[config.mk]
export PLATFORM = ihp-sg13g2
export DESIGN_NAME = lshift_seq
export DESIGN_NICKNAME = d
export VERILOG_FILES = /design/src/rtl/lshift_seq.sv
export SDC_FILE = /design/constraint.sdc
export NUM_CORES = 1
export LEC_CHECK = 0
export BUFFER_PORTS_ARGS = -buffer_cell sg13g2_buf_2
export CAP_MARGIN = 40
export CELL_PAD_IN_SITES_DETAIL_PLACEMENT = 2
export CELL_PAD_IN_SITES_GLOBAL_PLACEMENT = 2
export CORE_AREA = 20 20 83 86
export CTS_BUF_LIST = sg13g2_buf_8
export CTS_CLUSTER_SIZE = 7
export DETAILED_ROUTE_END_ITERATION = 8
export DIE_AREA = 0 0 103 106
export PLACE_DENSITY_LB_ADDON = 0.05
export SLEW_MARGIN = 20
export SYNTH_ARGS = -nofsm -noshare
export SYNTH_HDL_FRONTEND = slang
export SYNTH_SLANG_ARGS = --single-unit
[constraint.sdc]
create_clock -name clk -period 2.7 [get_ports clk]
set_clock_uncertainty 0.2 [all_clocks]
set_input_delay 0.27 -clock clk [delete_from_list [all_inputs] [get_ports clk]]
set_output_delay 0.27 -clock clk [all_outputs]
set_load 0.05 [all_outputs]
[src/rtl/lshift_seq.sv]
// Iterative left shifter: shifts portA left by min(portB, WIDTH) one bit per clock.
// Build with LSHIFT_CARRY_EN defined to add the registered overflow output carry.
//
// state  | meaning
// IDLE   | waiting for init; out holds the last result
// SHIFT  | shifting acc one position per clock until cnt reaches zero
// FINISH | DONE high; waiting for init to drop before accepting another op
module lshift_seq #(
  parameter int WIDTH = 3,
  parameter int SHW   = 3
) (
  input  logic             clk,
  input  logic             rst,
  input  logic             init,
  input  logic [WIDTH-1:0] portA,
  input  logic [SHW-1:0]   portB,
  output logic [WIDTH-1:0] out,
  output logic             DONE,
  output logic             busy
`ifdef LSHIFT_CARRY_EN
  ,
  output logic             carry
`endif
);

  localparam int CW = $clog2(WIDTH + 1);

  localparam logic [1:0] IDLE   = 2'd0;
  localparam logic [1:0] SHIFT  = 2'd1;
  localparam logic [1:0] FINISH = 2'd2;

  logic [1:0]       state;
  logic [WIDTH-1:0] acc;
  logic [CW-1:0]    cnt;
  logic [CW-1:0]    cnt_load;

  // Saturate the shift amount so any portB >= WIDTH clears every bit.
  always_comb begin
    cnt_load = CW'(WIDTH);
    if (32'(portB) < 32'(WIDTH)) cnt_load = CW'(portB);
  end

  always_ff @(posedge clk or posedge rst) begin
    if (rst) begin
      state <= IDLE;
      acc   <= '0;
      cnt   <= '0;
      out   <= '0;
      DONE  <= 1'b0;
      busy  <= 1'b0;
    end else begin
      case (state)
        IDLE: begin
          if (init) begin
            acc   <= portA;
            cnt   <= cnt_load;
            busy  <= 1'b1;
            state <= SHIFT;
          end
        end
        SHIFT: begin
          if (cnt != '0) begin
            acc <= acc << 1;
            cnt <= cnt - CW'(1);
          end else begin
            out   <= acc;
            DONE  <= 1'b1;
            busy  <= 1'b0;
            state <= FINISH;
          end
        end
        FINISH: begin
          // Requester must be seen low before another op can start.
          if (!init) begin
            DONE  <= 1'b0;
            state <= IDLE;
          end
        end
        default: state <= IDLE;
      endcase
    end
  end

`ifdef LSHIFT_CARRY_EN
  logic lost;

  always_ff @(posedge clk or posedge rst) begin
    if (rst) begin
      lost  <= 1'b0;
      carry <= 1'b0;
    end else begin
      case (state)
        IDLE: begin
          if (init) begin
            lost  <= 1'b0;
            carry <= 1'b0;
          end
        end
        SHIFT: begin
          if (cnt != '0) begin
            if (acc[WIDTH-1]) lost <= 1'b1;
          end else begin
            carry <= lost;
          end
        end
        default: ;
      endcase
    end
  end
`endif

endmodule

==> run metrics, run 1 <==
status completed; Peak VDD IR ~1.2 mV; DRT iter0 DRCs 7; TNS Setup 0 ns; vias in the first global route 458; grt ovf 0; most common cell after layout, fill and taps aside buf_2; TAP cells 0; max-fanout violation count 0; Net Switching between 0.2 and 0.25 mW; Least-Margin Pin Slew 0.315 ns; DIE AREA 10900 um^2; antenna violations before repair 0; core area 3770 um^2; Global Route Usage Sum 2.40%; crit path capture out[1]$_DFFE_PP0P_; sequential share of power 52.2%; detailed placement HPWL 1.35 mm; clock transition at the registers of the reported paths 0.03 ns; area grow syn2layout 18.6%; # rows 16; CTS sink cnt 12; CP Cell Sequence nand3_1 > mux2_1; CTS Hold Bufs 0; via count 381; Final Instance Area approximately 1200 um^2; clk root buf buf_8; Mapped Cells between 40 and 50; Tmin final between 1 and 1.5 ns; Lkg Pwr 166 nW; final setup slack of the worst path 1.59 ns; Mean Syn Cell Area 19.9 um^2; worst hold slack 0.0852 ns; max cap viols 0; R2R Path Start state[0]$_DFFE_PP0P_; Setup CP Type reg2reg; fin crit share 40.9%; switch share 28.5%; Mapped Nets between 50 and 60; slowest stage delay, CP between 0.3 and 0.4 ns; vias per inst just under 6; Avg WL per Cell 26.7 um; post-CTS setup buffer count 0; port bufs 13; crit path max fanout 8; Die Ht 106 um; CTS tree done; clock buffer count from CTS 3; worst reg2reg path depth 2; Seq/Total Area, Yosys 60.3%; GP Congestion 0.497; critical path arrival 0.92 ns; Die X 103 um; Antenna Cells 0; Netlist Area Pre-Place a little under 1000 um^2; flops & latches, synth 12; first-pass GRT wire length 2.73 mm; Placement Cell Area 1090 um^2; Setup crit end kind flop; clock latency on the worst-skew pair about 0.12 ns; clock share of power between 15 and 20%; R2R Setup Slk around 1.6 ns; pin count of the biggest net entering global routing 9; fin. max-slew vios 0; first-pass iteration count of the detailed router 2; share of cells above drive strength 1 30.8%; final number of setup-violating endpoints 0; CP startpoint state[0]$_DFFE_PP0P_; Starting Density 25.8%; worst-case clock buffer depth 2; slew margin rel. 87.4%; Startpoint Class flop; worst path required time 2.51 ns; Place WS ~1.6 ns; combinational share of power 31.7%; H-Tree Depth 1; Yosys warning total 1; P per Cell Area between 600 and 700 nW/um^2; post-CTS resize count 0; most frequent cells in the layout buf_2 (13), dfrbpq_1 (12), o21ai_1 (9), mux2_1 (6), inv_1 (4); max frequency 0.905 GHz; final hold viol count 0; Synth cell types 16; Total Nets Final 76; Post-route DRC 0; remaining antenna violation count 0; RSZ-0062 raised after global routing no; CP max-delay cell nand3_1; worst hold path class reg2reg; Total Routed Length 1.74 mm; Hold Path Depth 2; r2r endpoint out[1]$_DFFE_PP0P_; cell internal pwr approximately 0.55 mW; I/O pins 14
[power by group through the flow]
stage	sequential [mW]	combinational, mW	clock (mW)
after floorplan	0.452	0.146	0
after global placement	0.409	0.252	0
after detailed placement	0.408	0.250	0
after CTS	0.407	0.251	0.127
after global routing	0.414	0.270	0.135
final	0.404	0.246	0.125
[cell usage after synthesis]
cell type | instances | area [um^2]
a21oi_2 | 1 | 14.5
inv_1 | 4 | 21.8
nand2_1 | 3 | 21.8
nor2_2 | 1 | 10.9
mux2_1 | 6 | 109
nor2_1 | 2 | 14.5
buf_4 | 1 | 14.5
a21oi_1 | 2 | 18.1
nand2b_1 | 2 | 18.1
inv_2 | 1 | 7.26
o21ai_1 | 9 | 81.6
dfrbpq_1 | 12 | 588
a21o_1 | 1 | 12.7
nand2b_2 | 1 | 14.5
nor3_1 | 2 | 18.1
nand3_1 | 1 | 9.07
[metal layers]
layer / vias to the layer above / global-route usage [%] / wire length, um
Metal4: 0 / 0 / 0
Metal2: 171 / 5.24 / 810
Metal1: 210 / - / -
Metal3: 0 / 4.44 / 925
Metal5: - / 0 / 0
[through the flow]
| stage | std cells | util (%) | total power [mW] |
|---|---|---|---|
| finish | 65 | 30.6 | 0.774 |
| global route | 65 | 30.6 | 0.819 |
| CTS | 65 | 30.6 | 0.784 |
| detailed placement | 62 | 28.7 | 0.658 |
| global placement | 62 | 28.7 | 0.661 |
| floorplan | 49 | - | 0.598 |
[cell type report]
type                       instances  area (um^2)
clock buffer                       3         70.8
fill                             275         2620
inverter                           5         29.0
multi-input combinational         31          343
sequential                        12          588
timing repair buffer              14          125
[worst max-delay path: cells and delay by family, from the launching register on]
family / cells / cell delay [ns]
simple gates: 1 / 0.32
mux: 1 / 0.20
flops: 1 / 0.27
[cells by family (layout without fill, tap and decap cells)]
family          Yosys count  after routing  share of synthesized area [%]
buf+inv                   6             22                           4.47
mux                       6              6                           11.2
simple gates             12             12                           11.0
flops                    12             12                           60.3
compound gates           13             13                           13.0
[sequential cells by signal, indices dropped and copies added, names as in the netlist]
signal	flops
cnt	2
acc	3
busy	1
DONE	1
state	2
out	3
[worst min path at each step]
stage	slack (ns)	to	from
global route	0.12	out[0]$_DFFE_PP0P_	out[0]$_DFFE_PP0P_
CTS	0.09	out[0]$_DFFE_PP0P_	out[0]$_DFFE_PP0P_
finish	0.09	out[0]$_DFFE_PP0P_	out[0]$_DFFE_PP0P_
floorplan	0.09	cnt[1]$_DFFE_PP0P_	cnt[1]$_DFFE_PP0P_
global placement	0.08	out[0]$_DFFE_PP0P_	out[0]$_DFFE_PP0P_
detailed placement	0.08	out[0]$_DFFE_PP0P_	out[0]$_DFFE_PP0P_
Power figures use the tool's default switching activity.
==> run 2, diff against run 1 <==
==> constraint.sdc (replaced) <==
create_clock -name clk -period 1.1 [get_ports clk]
set_clock_uncertainty 0.2 [all_clocks]
set_input_delay 0.11 -clock clk [delete_from_list [all_inputs] [get_ports clk]]
set_output_delay 0.11 -clock clk [all_outputs]
set_load 0.05 [all_outputs]
==> run metrics, run 2 (same netlist as run 1, synthesis figures left out) <==
H-Tree Depth 1 (unchanged); HP Start init; clock transition at the registers of the reported paths 0.03 ns (about the same); worst-case clock buffer depth 2 (unchanged); pin count of the biggest net entering global routing 9 (unchanged); # rows 16 (unchanged); Peak VDD IR 7.68 mV (+560%); grt Metal2 use 5.79% (+0.55 points); DRT iter0 DRCs 7 (unchanged); final number of setup-violating endpoints 0 (unchanged); Die Ht 106 um (unchanged); Startpoint Class flop; crit path max fanout 8 (unchanged); Place WS 0.0727 ns (-1.52 ns); Starting Density 25.8% (unchanged); Lkg Pwr 164 nW (-1.6%); worst hold slack 0.0105 ns (-0.0748 ns); worst hold path class in2reg; first-pass GRT wire length 2.92 mm (+7.1%); final setup slack of the worst path 0.0754 ns (-1.52 ns); placed insts 64 (+3.2%); Total Routed Length 1.82 mm (+4.6%); R2R Setup Slk 0.08 ns (-1.52 ns); share of cells above drive strength 1 32.4% (+1.6 points); sequential share of power 51.3% (-0.9 points); combinational share of power 32.7% (+1.0 points); max frequency 0.976 GHz (+7.9%); fin crit share 93.1% (+52 points); most common cell after layout, fill and taps aside buf_2; grt ovf 0 (unchanged); most frequent cells in the layout buf_2 (14), dfrbpq_1 (12), o21ai_1 (9), mux2_1 (6); Storage cell area 588 um^2 (unchanged); remaining antenna violation count 0 (unchanged); r2r endpoint acc[2]$_DFFE_PP0P_; post-CTS setup buffer count 0 (unchanged); max-fanout violation count 0 (unchanged); busiest grt layer Metal2; biggest regs acc: 3 flops, out: 3 flops; critical path arrival 0.83 ns (-0.09 ns); clk root buf buf_8; TAP cells 0 (unchanged); RSZ-0062 raised after global routing no; Fillers 270 (-1.8%); worst path required time 0.91 ns (-1.60 ns); P per Cell Area 1600 nW/um^2 (+140%); switch share 28.6% (+0.089 points); sink of the worst hold path state[1]$_DFFE_PP0P_; vias per inst 5.75 (-1.9%); cell internal pwr 1.38 mW (+150%); Die X 103 um (unchanged); clock latency on the worst-skew pair 0.13 ns (about the same); max cap viols 0 (unchanged); Avg WL per Cell 26.7 um (about the same); Antenna Cells 0 (unchanged); GR Util Metal3 4.58% (+0.13 points); Total Nets Final 79 (+3.9%); DIE AREA 10900 um^2 (unchanged); slew margin rel. 91.6% (+4.2 points); Post-route DRC 0 (unchanged); worst reg2reg path depth 3 (+1); clock buffer count from CTS 3 (unchanged); TNS Setup 0 ns (unchanged); antenna violations before repair 0 (unchanged); post-CTS resize count 0 (unchanged); clock share of power 16.0% (about the same); Least-Margin Pin Slew 0.210 ns (-0.105 ns); area grow syn2layout 23.6%; R2R Path Start state[0]$_DFFE_PP0P_; fin. max-slew vios 0 (unchanged); detailed placement HPWL 1.46 mm (+8.0%); port bufs 13 (unchanged); CTS tree done; multi-input gate area in the final layout 343 um^2 (unchanged); Setup CP Type reg2reg; Hold Path Depth 3 (+1); Post-Layout Cell Count 68 (+4.6%); CTS sink cnt 12 (unchanged); first-pass iteration count of the detailed router 2 (unchanged); Net Switching 0.551 mW (+150%); vias in the first global route 457 (-0.22%); Tmin final 1.02 ns (-0.0810 ns); GP Congestion 0.501 (+0.79%); CTS Hold Bufs 1 (+1); Global Route Usage Sum 2.55% (+0.15 points); final hold viol count 0 (unchanged); Setup crit end kind flop; status completed; I/O pins 14 (unchanged); Metal4 usage 0% (unchanged); via count 391 (+2.6%); core area 3770 um^2 (unchanged)
run 2: cell count changes in the layout (fill, tap and decap cells not counted), sizes merged:
cell	before	now
dlygate4sd3	0	1
buf	17	19
run 2: worst max-delay path, stage by stage, from the launching register on:
cell and delay, ns:
dfrbpq_1 0.26, o21ai_1 0.11, a21oi_2 0.14, mux2_1 0.19
run 2: metal layers:
layer / routed length [um] / vias to the layer above / part of all wire, %
Metal1: - / 215 / -
Metal2: 875 / 176 / 48
Metal3: 940 / 0 / 52
Metal4: 0 / 0 / 0
Metal5: 0 / - / 0
run 2: stage by stage:
step | utilization [%] | area, um^2 | total power, mW
4_1_cts | 31.9 | 1200 | 1.96
5_1_grt | 31.9 | 1200 | 2.04
3_3_place_gp | 29.6 | 1120 | 1.64
2_1_floorplan | - | 974 | 1.47
6_report | 31.9 | 1200 | 1.93
3_5_place_dp | 29.6 | 1120 | 1.64
run 2: layout make-up:
cell class | instances | share of cell area [%]
Clock buffer | 3 | 5.87
Inverter | 5 | 2.41
Multi-Input combinational cell | 31 | 28.5
Sequential cell | 12 | 48.8
Timing Repair Buffer | 17 | 14.5
run 2: worst max path at each step:
stage | start | end | slack [ns] | cells past startpoint
global route | state[0]$_DFFE_PP0P_ | cnt[0]$_DFFE_PP0P_ | 0.02 | 3
finish | state[0]$_DFFE_PP0P_ | acc[2]$_DFFE_PP0P_ | 0.08 | 3
global placement | cnt[0]$_DFFE_PP0P_ | out[2]$_DFFE_PP0P_ | 0.08 | 4
floorplan | state[0]$_DFFE_PP0P_ | cnt[0]$_DFFE_PP0P_ | 0.15 | 3
CTS | state[0]$_DFFE_PP0P_ | acc[2]$_DFFE_PP0P_ | 0.06 | 3
detailed placement | state[0]$_DFFE_PP0P_ | acc[2]$_DFFE_PP0P_ | 0.07 | 3
run 2: power groups by stage:
stage	Sequential (mW)	Combinational, mW	Clock [mW]
floorplan	1.11	0.359	0
global placement	1.00	0.635	0
detailed placement	0.999	0.642	0
CTS	0.995	0.644	0.321
global route	1.02	0.696	0.333
finish	0.989	0.630	0.307
==> run 3, diff against run 2 <==
--- a/config.mk
+++ b/config.mk
@@ -15,6 +15,7 @@
 export DETAILED_ROUTE_END_ITERATION = 8
 export DIE_AREA = 0 0 103 106
 export PLACE_DENSITY_LB_ADDON = 0.05
+export RECOVER_POWER = 25
 export SLEW_MARGIN = 20
 export SYNTH_ARGS = -nofsm -noshare
 export SYNTH_HDL_FRONTEND = slang
==> run metrics, run 3 (same netlist as run 1, synthesis figures left out) <==
clk root buf buf_8; cell internal pwr 1.37 mW (-0.22%); Startpoint Class flop; utilization after layout 31.5% (-0.43 points); CP Cell Sequence o21ai_1 > a21oi_2 > mux2_1; Global Route Usage Sum 2.55% (unchanged); remaining antenna violation count 0 (unchanged); DIE AREA 10900 um^2 (unchanged); worst path required time 0.91 ns (about the same); Net Switching 0.550 mW (-0.14%); Tmin final 1.02 ns (-0.000765 ns); slowest stage delay, CP 0.26 ns (about the same); antenna violations before repair 0 (unchanged); most common cell after layout, fill and taps aside buf_2; Starting Density 25.8% (unchanged); first-pass iteration count of the detailed router 2 (unchanged); pin count of the biggest net entering global routing 9 (unchanged); clock latency on the worst-skew pair 0.13 ns (about the same); combinational share of power 32.6% (about the same); Place WS 0.0727 ns (unchanged); detailed placement HPWL 1.46 mm (unchanged); TNS Setup 0 ns (unchanged); worst-case clock buffer depth 2 (unchanged); fin crit share 93.1% (about the same); post-CTS setup buffer count 0 (unchanged); DRT iter0 DRCs 7 (unchanged); clock share of power 16.0% (about the same); final setup slack of the worst path 0.0762 ns (+0.000765 ns); RSZ-0062 raised after global routing no; worst reg2reg path depth 3 (unchanged); fin. max-slew vios 0 (unchanged); most frequent cells in the layout buf_2 (14), dfrbpq_1 (12), o21ai_1 (9), mux2_1 (6), inv_1 (4); Die Ht 106 um (unchanged); Avg WL per Cell 26.7 um (about the same); CTS sink cnt 12 (unchanged); sequential share of power 51.4% (about the same); Peak VDD IR 7.68 mV (about the same); clock transition at the registers of the reported paths 0.03 ns (about the same); Setup CP Type reg2reg; CTS Hold Bufs 1 (unchanged); Post-route DRC 0 (unchanged); port bufs 13 (unchanged); Die X 103 um (unchanged); max-fanout violation count 0 (unchanged); H-Tree Depth 1 (unchanged); area grow syn2layout 22.0%; core area 3770 um^2 (unchanged); Setup crit end kind flop; share of cells above drive strength 1 30.9% (-1.5 points); biggest regs acc: 3 flops, out: 3 flops; Antenna Cells 0 (unchanged); CTS tree done; first-pass GRT wire length 2.92 mm (unchanged); critical path arrival 0.83 ns (about the same); post-CTS resize count 0 (unchanged); CP max-delay cell dfrbpq_1; I/O pins 14 (unchanged); vias in the first global route 457 (unchanged); GP Congestion 0.501 (unchanged); max frequency 0.977 GHz (about the same); Least-Margin Pin Slew 0.192 ns (-0.0179 ns); # rows 16 (unchanged); via count 393 (+0.51%); clock buffer count from CTS 3 (unchanged); Total Routed Length 1.82 mm (about the same); Lkg Pwr 164 nW (+0.37%); final number of setup-violating endpoints 0 (unchanged); slew margin rel. 92.4% (+0.72 points); crit path max fanout 8 (unchanged); switch share 28.6% (about the same); worst hold path class in2reg; TAP cells 0 (unchanged); Hold Path Depth 3 (unchanged); P per Cell Area 1620 nW/um^2 (+1.2%); vias per inst 5.78 (+0.51%); max cap viols 0 (unchanged); Total Nets Final 79 (unchanged); final hold viol count 0 (unchanged); status completed; grt ovf 0 (unchanged)
==> run 3: cell count changes in the layout (fill, tap and decap cells not counted) <==
| cell | previous run | this run |
|---|---|---|
| buf_1 | 1 | 2 |
| buf_8 | 4 | 3 |
==> run 3: worst paths after layout <==
check	startpoint	to	slack [ns]
min	init	state[1]$_DFFE_PP0P_	0.01
max reg2reg	state[0]$_DFFE_PP0P_	acc[2]$_DFFE_PP0P_	0.08
min reg2reg	out[0]$_DFFE_PP0P_	out[0]$_DFFE_PP0P_	0.08
max	state[0]$_DFFE_PP0P_	acc[2]$_DFFE_PP0P_	0.08
max in group asynchronous	rst	state[0]$_DFFE_PP0P_	0.31
min in group asynchronous	rst	acc[0]$_DFFE_PP0P_	0.13
==> run 3: power groups by stage <==
stage	registers [mW]	clock network, mW	logic, mW
after CTS	0.995	0.321	0.644
after floorplan	1.11	0	0.359
after detailed placement	0.999	0	0.642
after global placement	1.00	0	0.635
after global routing	1.01	0.333	0.692
final	0.988	0.307	0.627
==> run 3: through the flow <==
stage          std cells  total power [mW]  hold WS, ns  instance area, um^2
2_1_floorplan         49              1.47      0.00557                  974
6_report              68              1.92       0.0104                 1190
3_3_place_gp          64              1.64       0.0717                 1120
3_5_place_dp          64              1.64       0.0755                 1120
5_1_grt               68              2.04       0.0325                 1190
4_1_cts               68              1.96       0.0109                 1200
==> run 3: critical path, delay by kind of cell (launching register included) <==
kind	cells	cell delay, ns
AO/OA/AOI/OAI	2	0.25
flip-flops	1	0.26
multiplexers	1	0.19
==> run 3: layout make-up <==
cell class | instances | area [um^2]
Timing Repair Buffer | 17 | 158
Sequential cell | 12 | 588
Fill cell | 271 | 2590
Inverter | 5 | 29.0
Multi-Input combinational cell | 31 | 343
Clock buffer | 3 | 70.8
==> run 3: per-layer routing <==
layer	part of all wire [%]	GRT usage, %	vias to the layer above	wire length (um)
Metal3	52	4.58	0	943
Metal1	-	-	215	-
Metal5	0	0	-	0
Metal4	0	0	0	0
Metal2	48	5.79	178	872
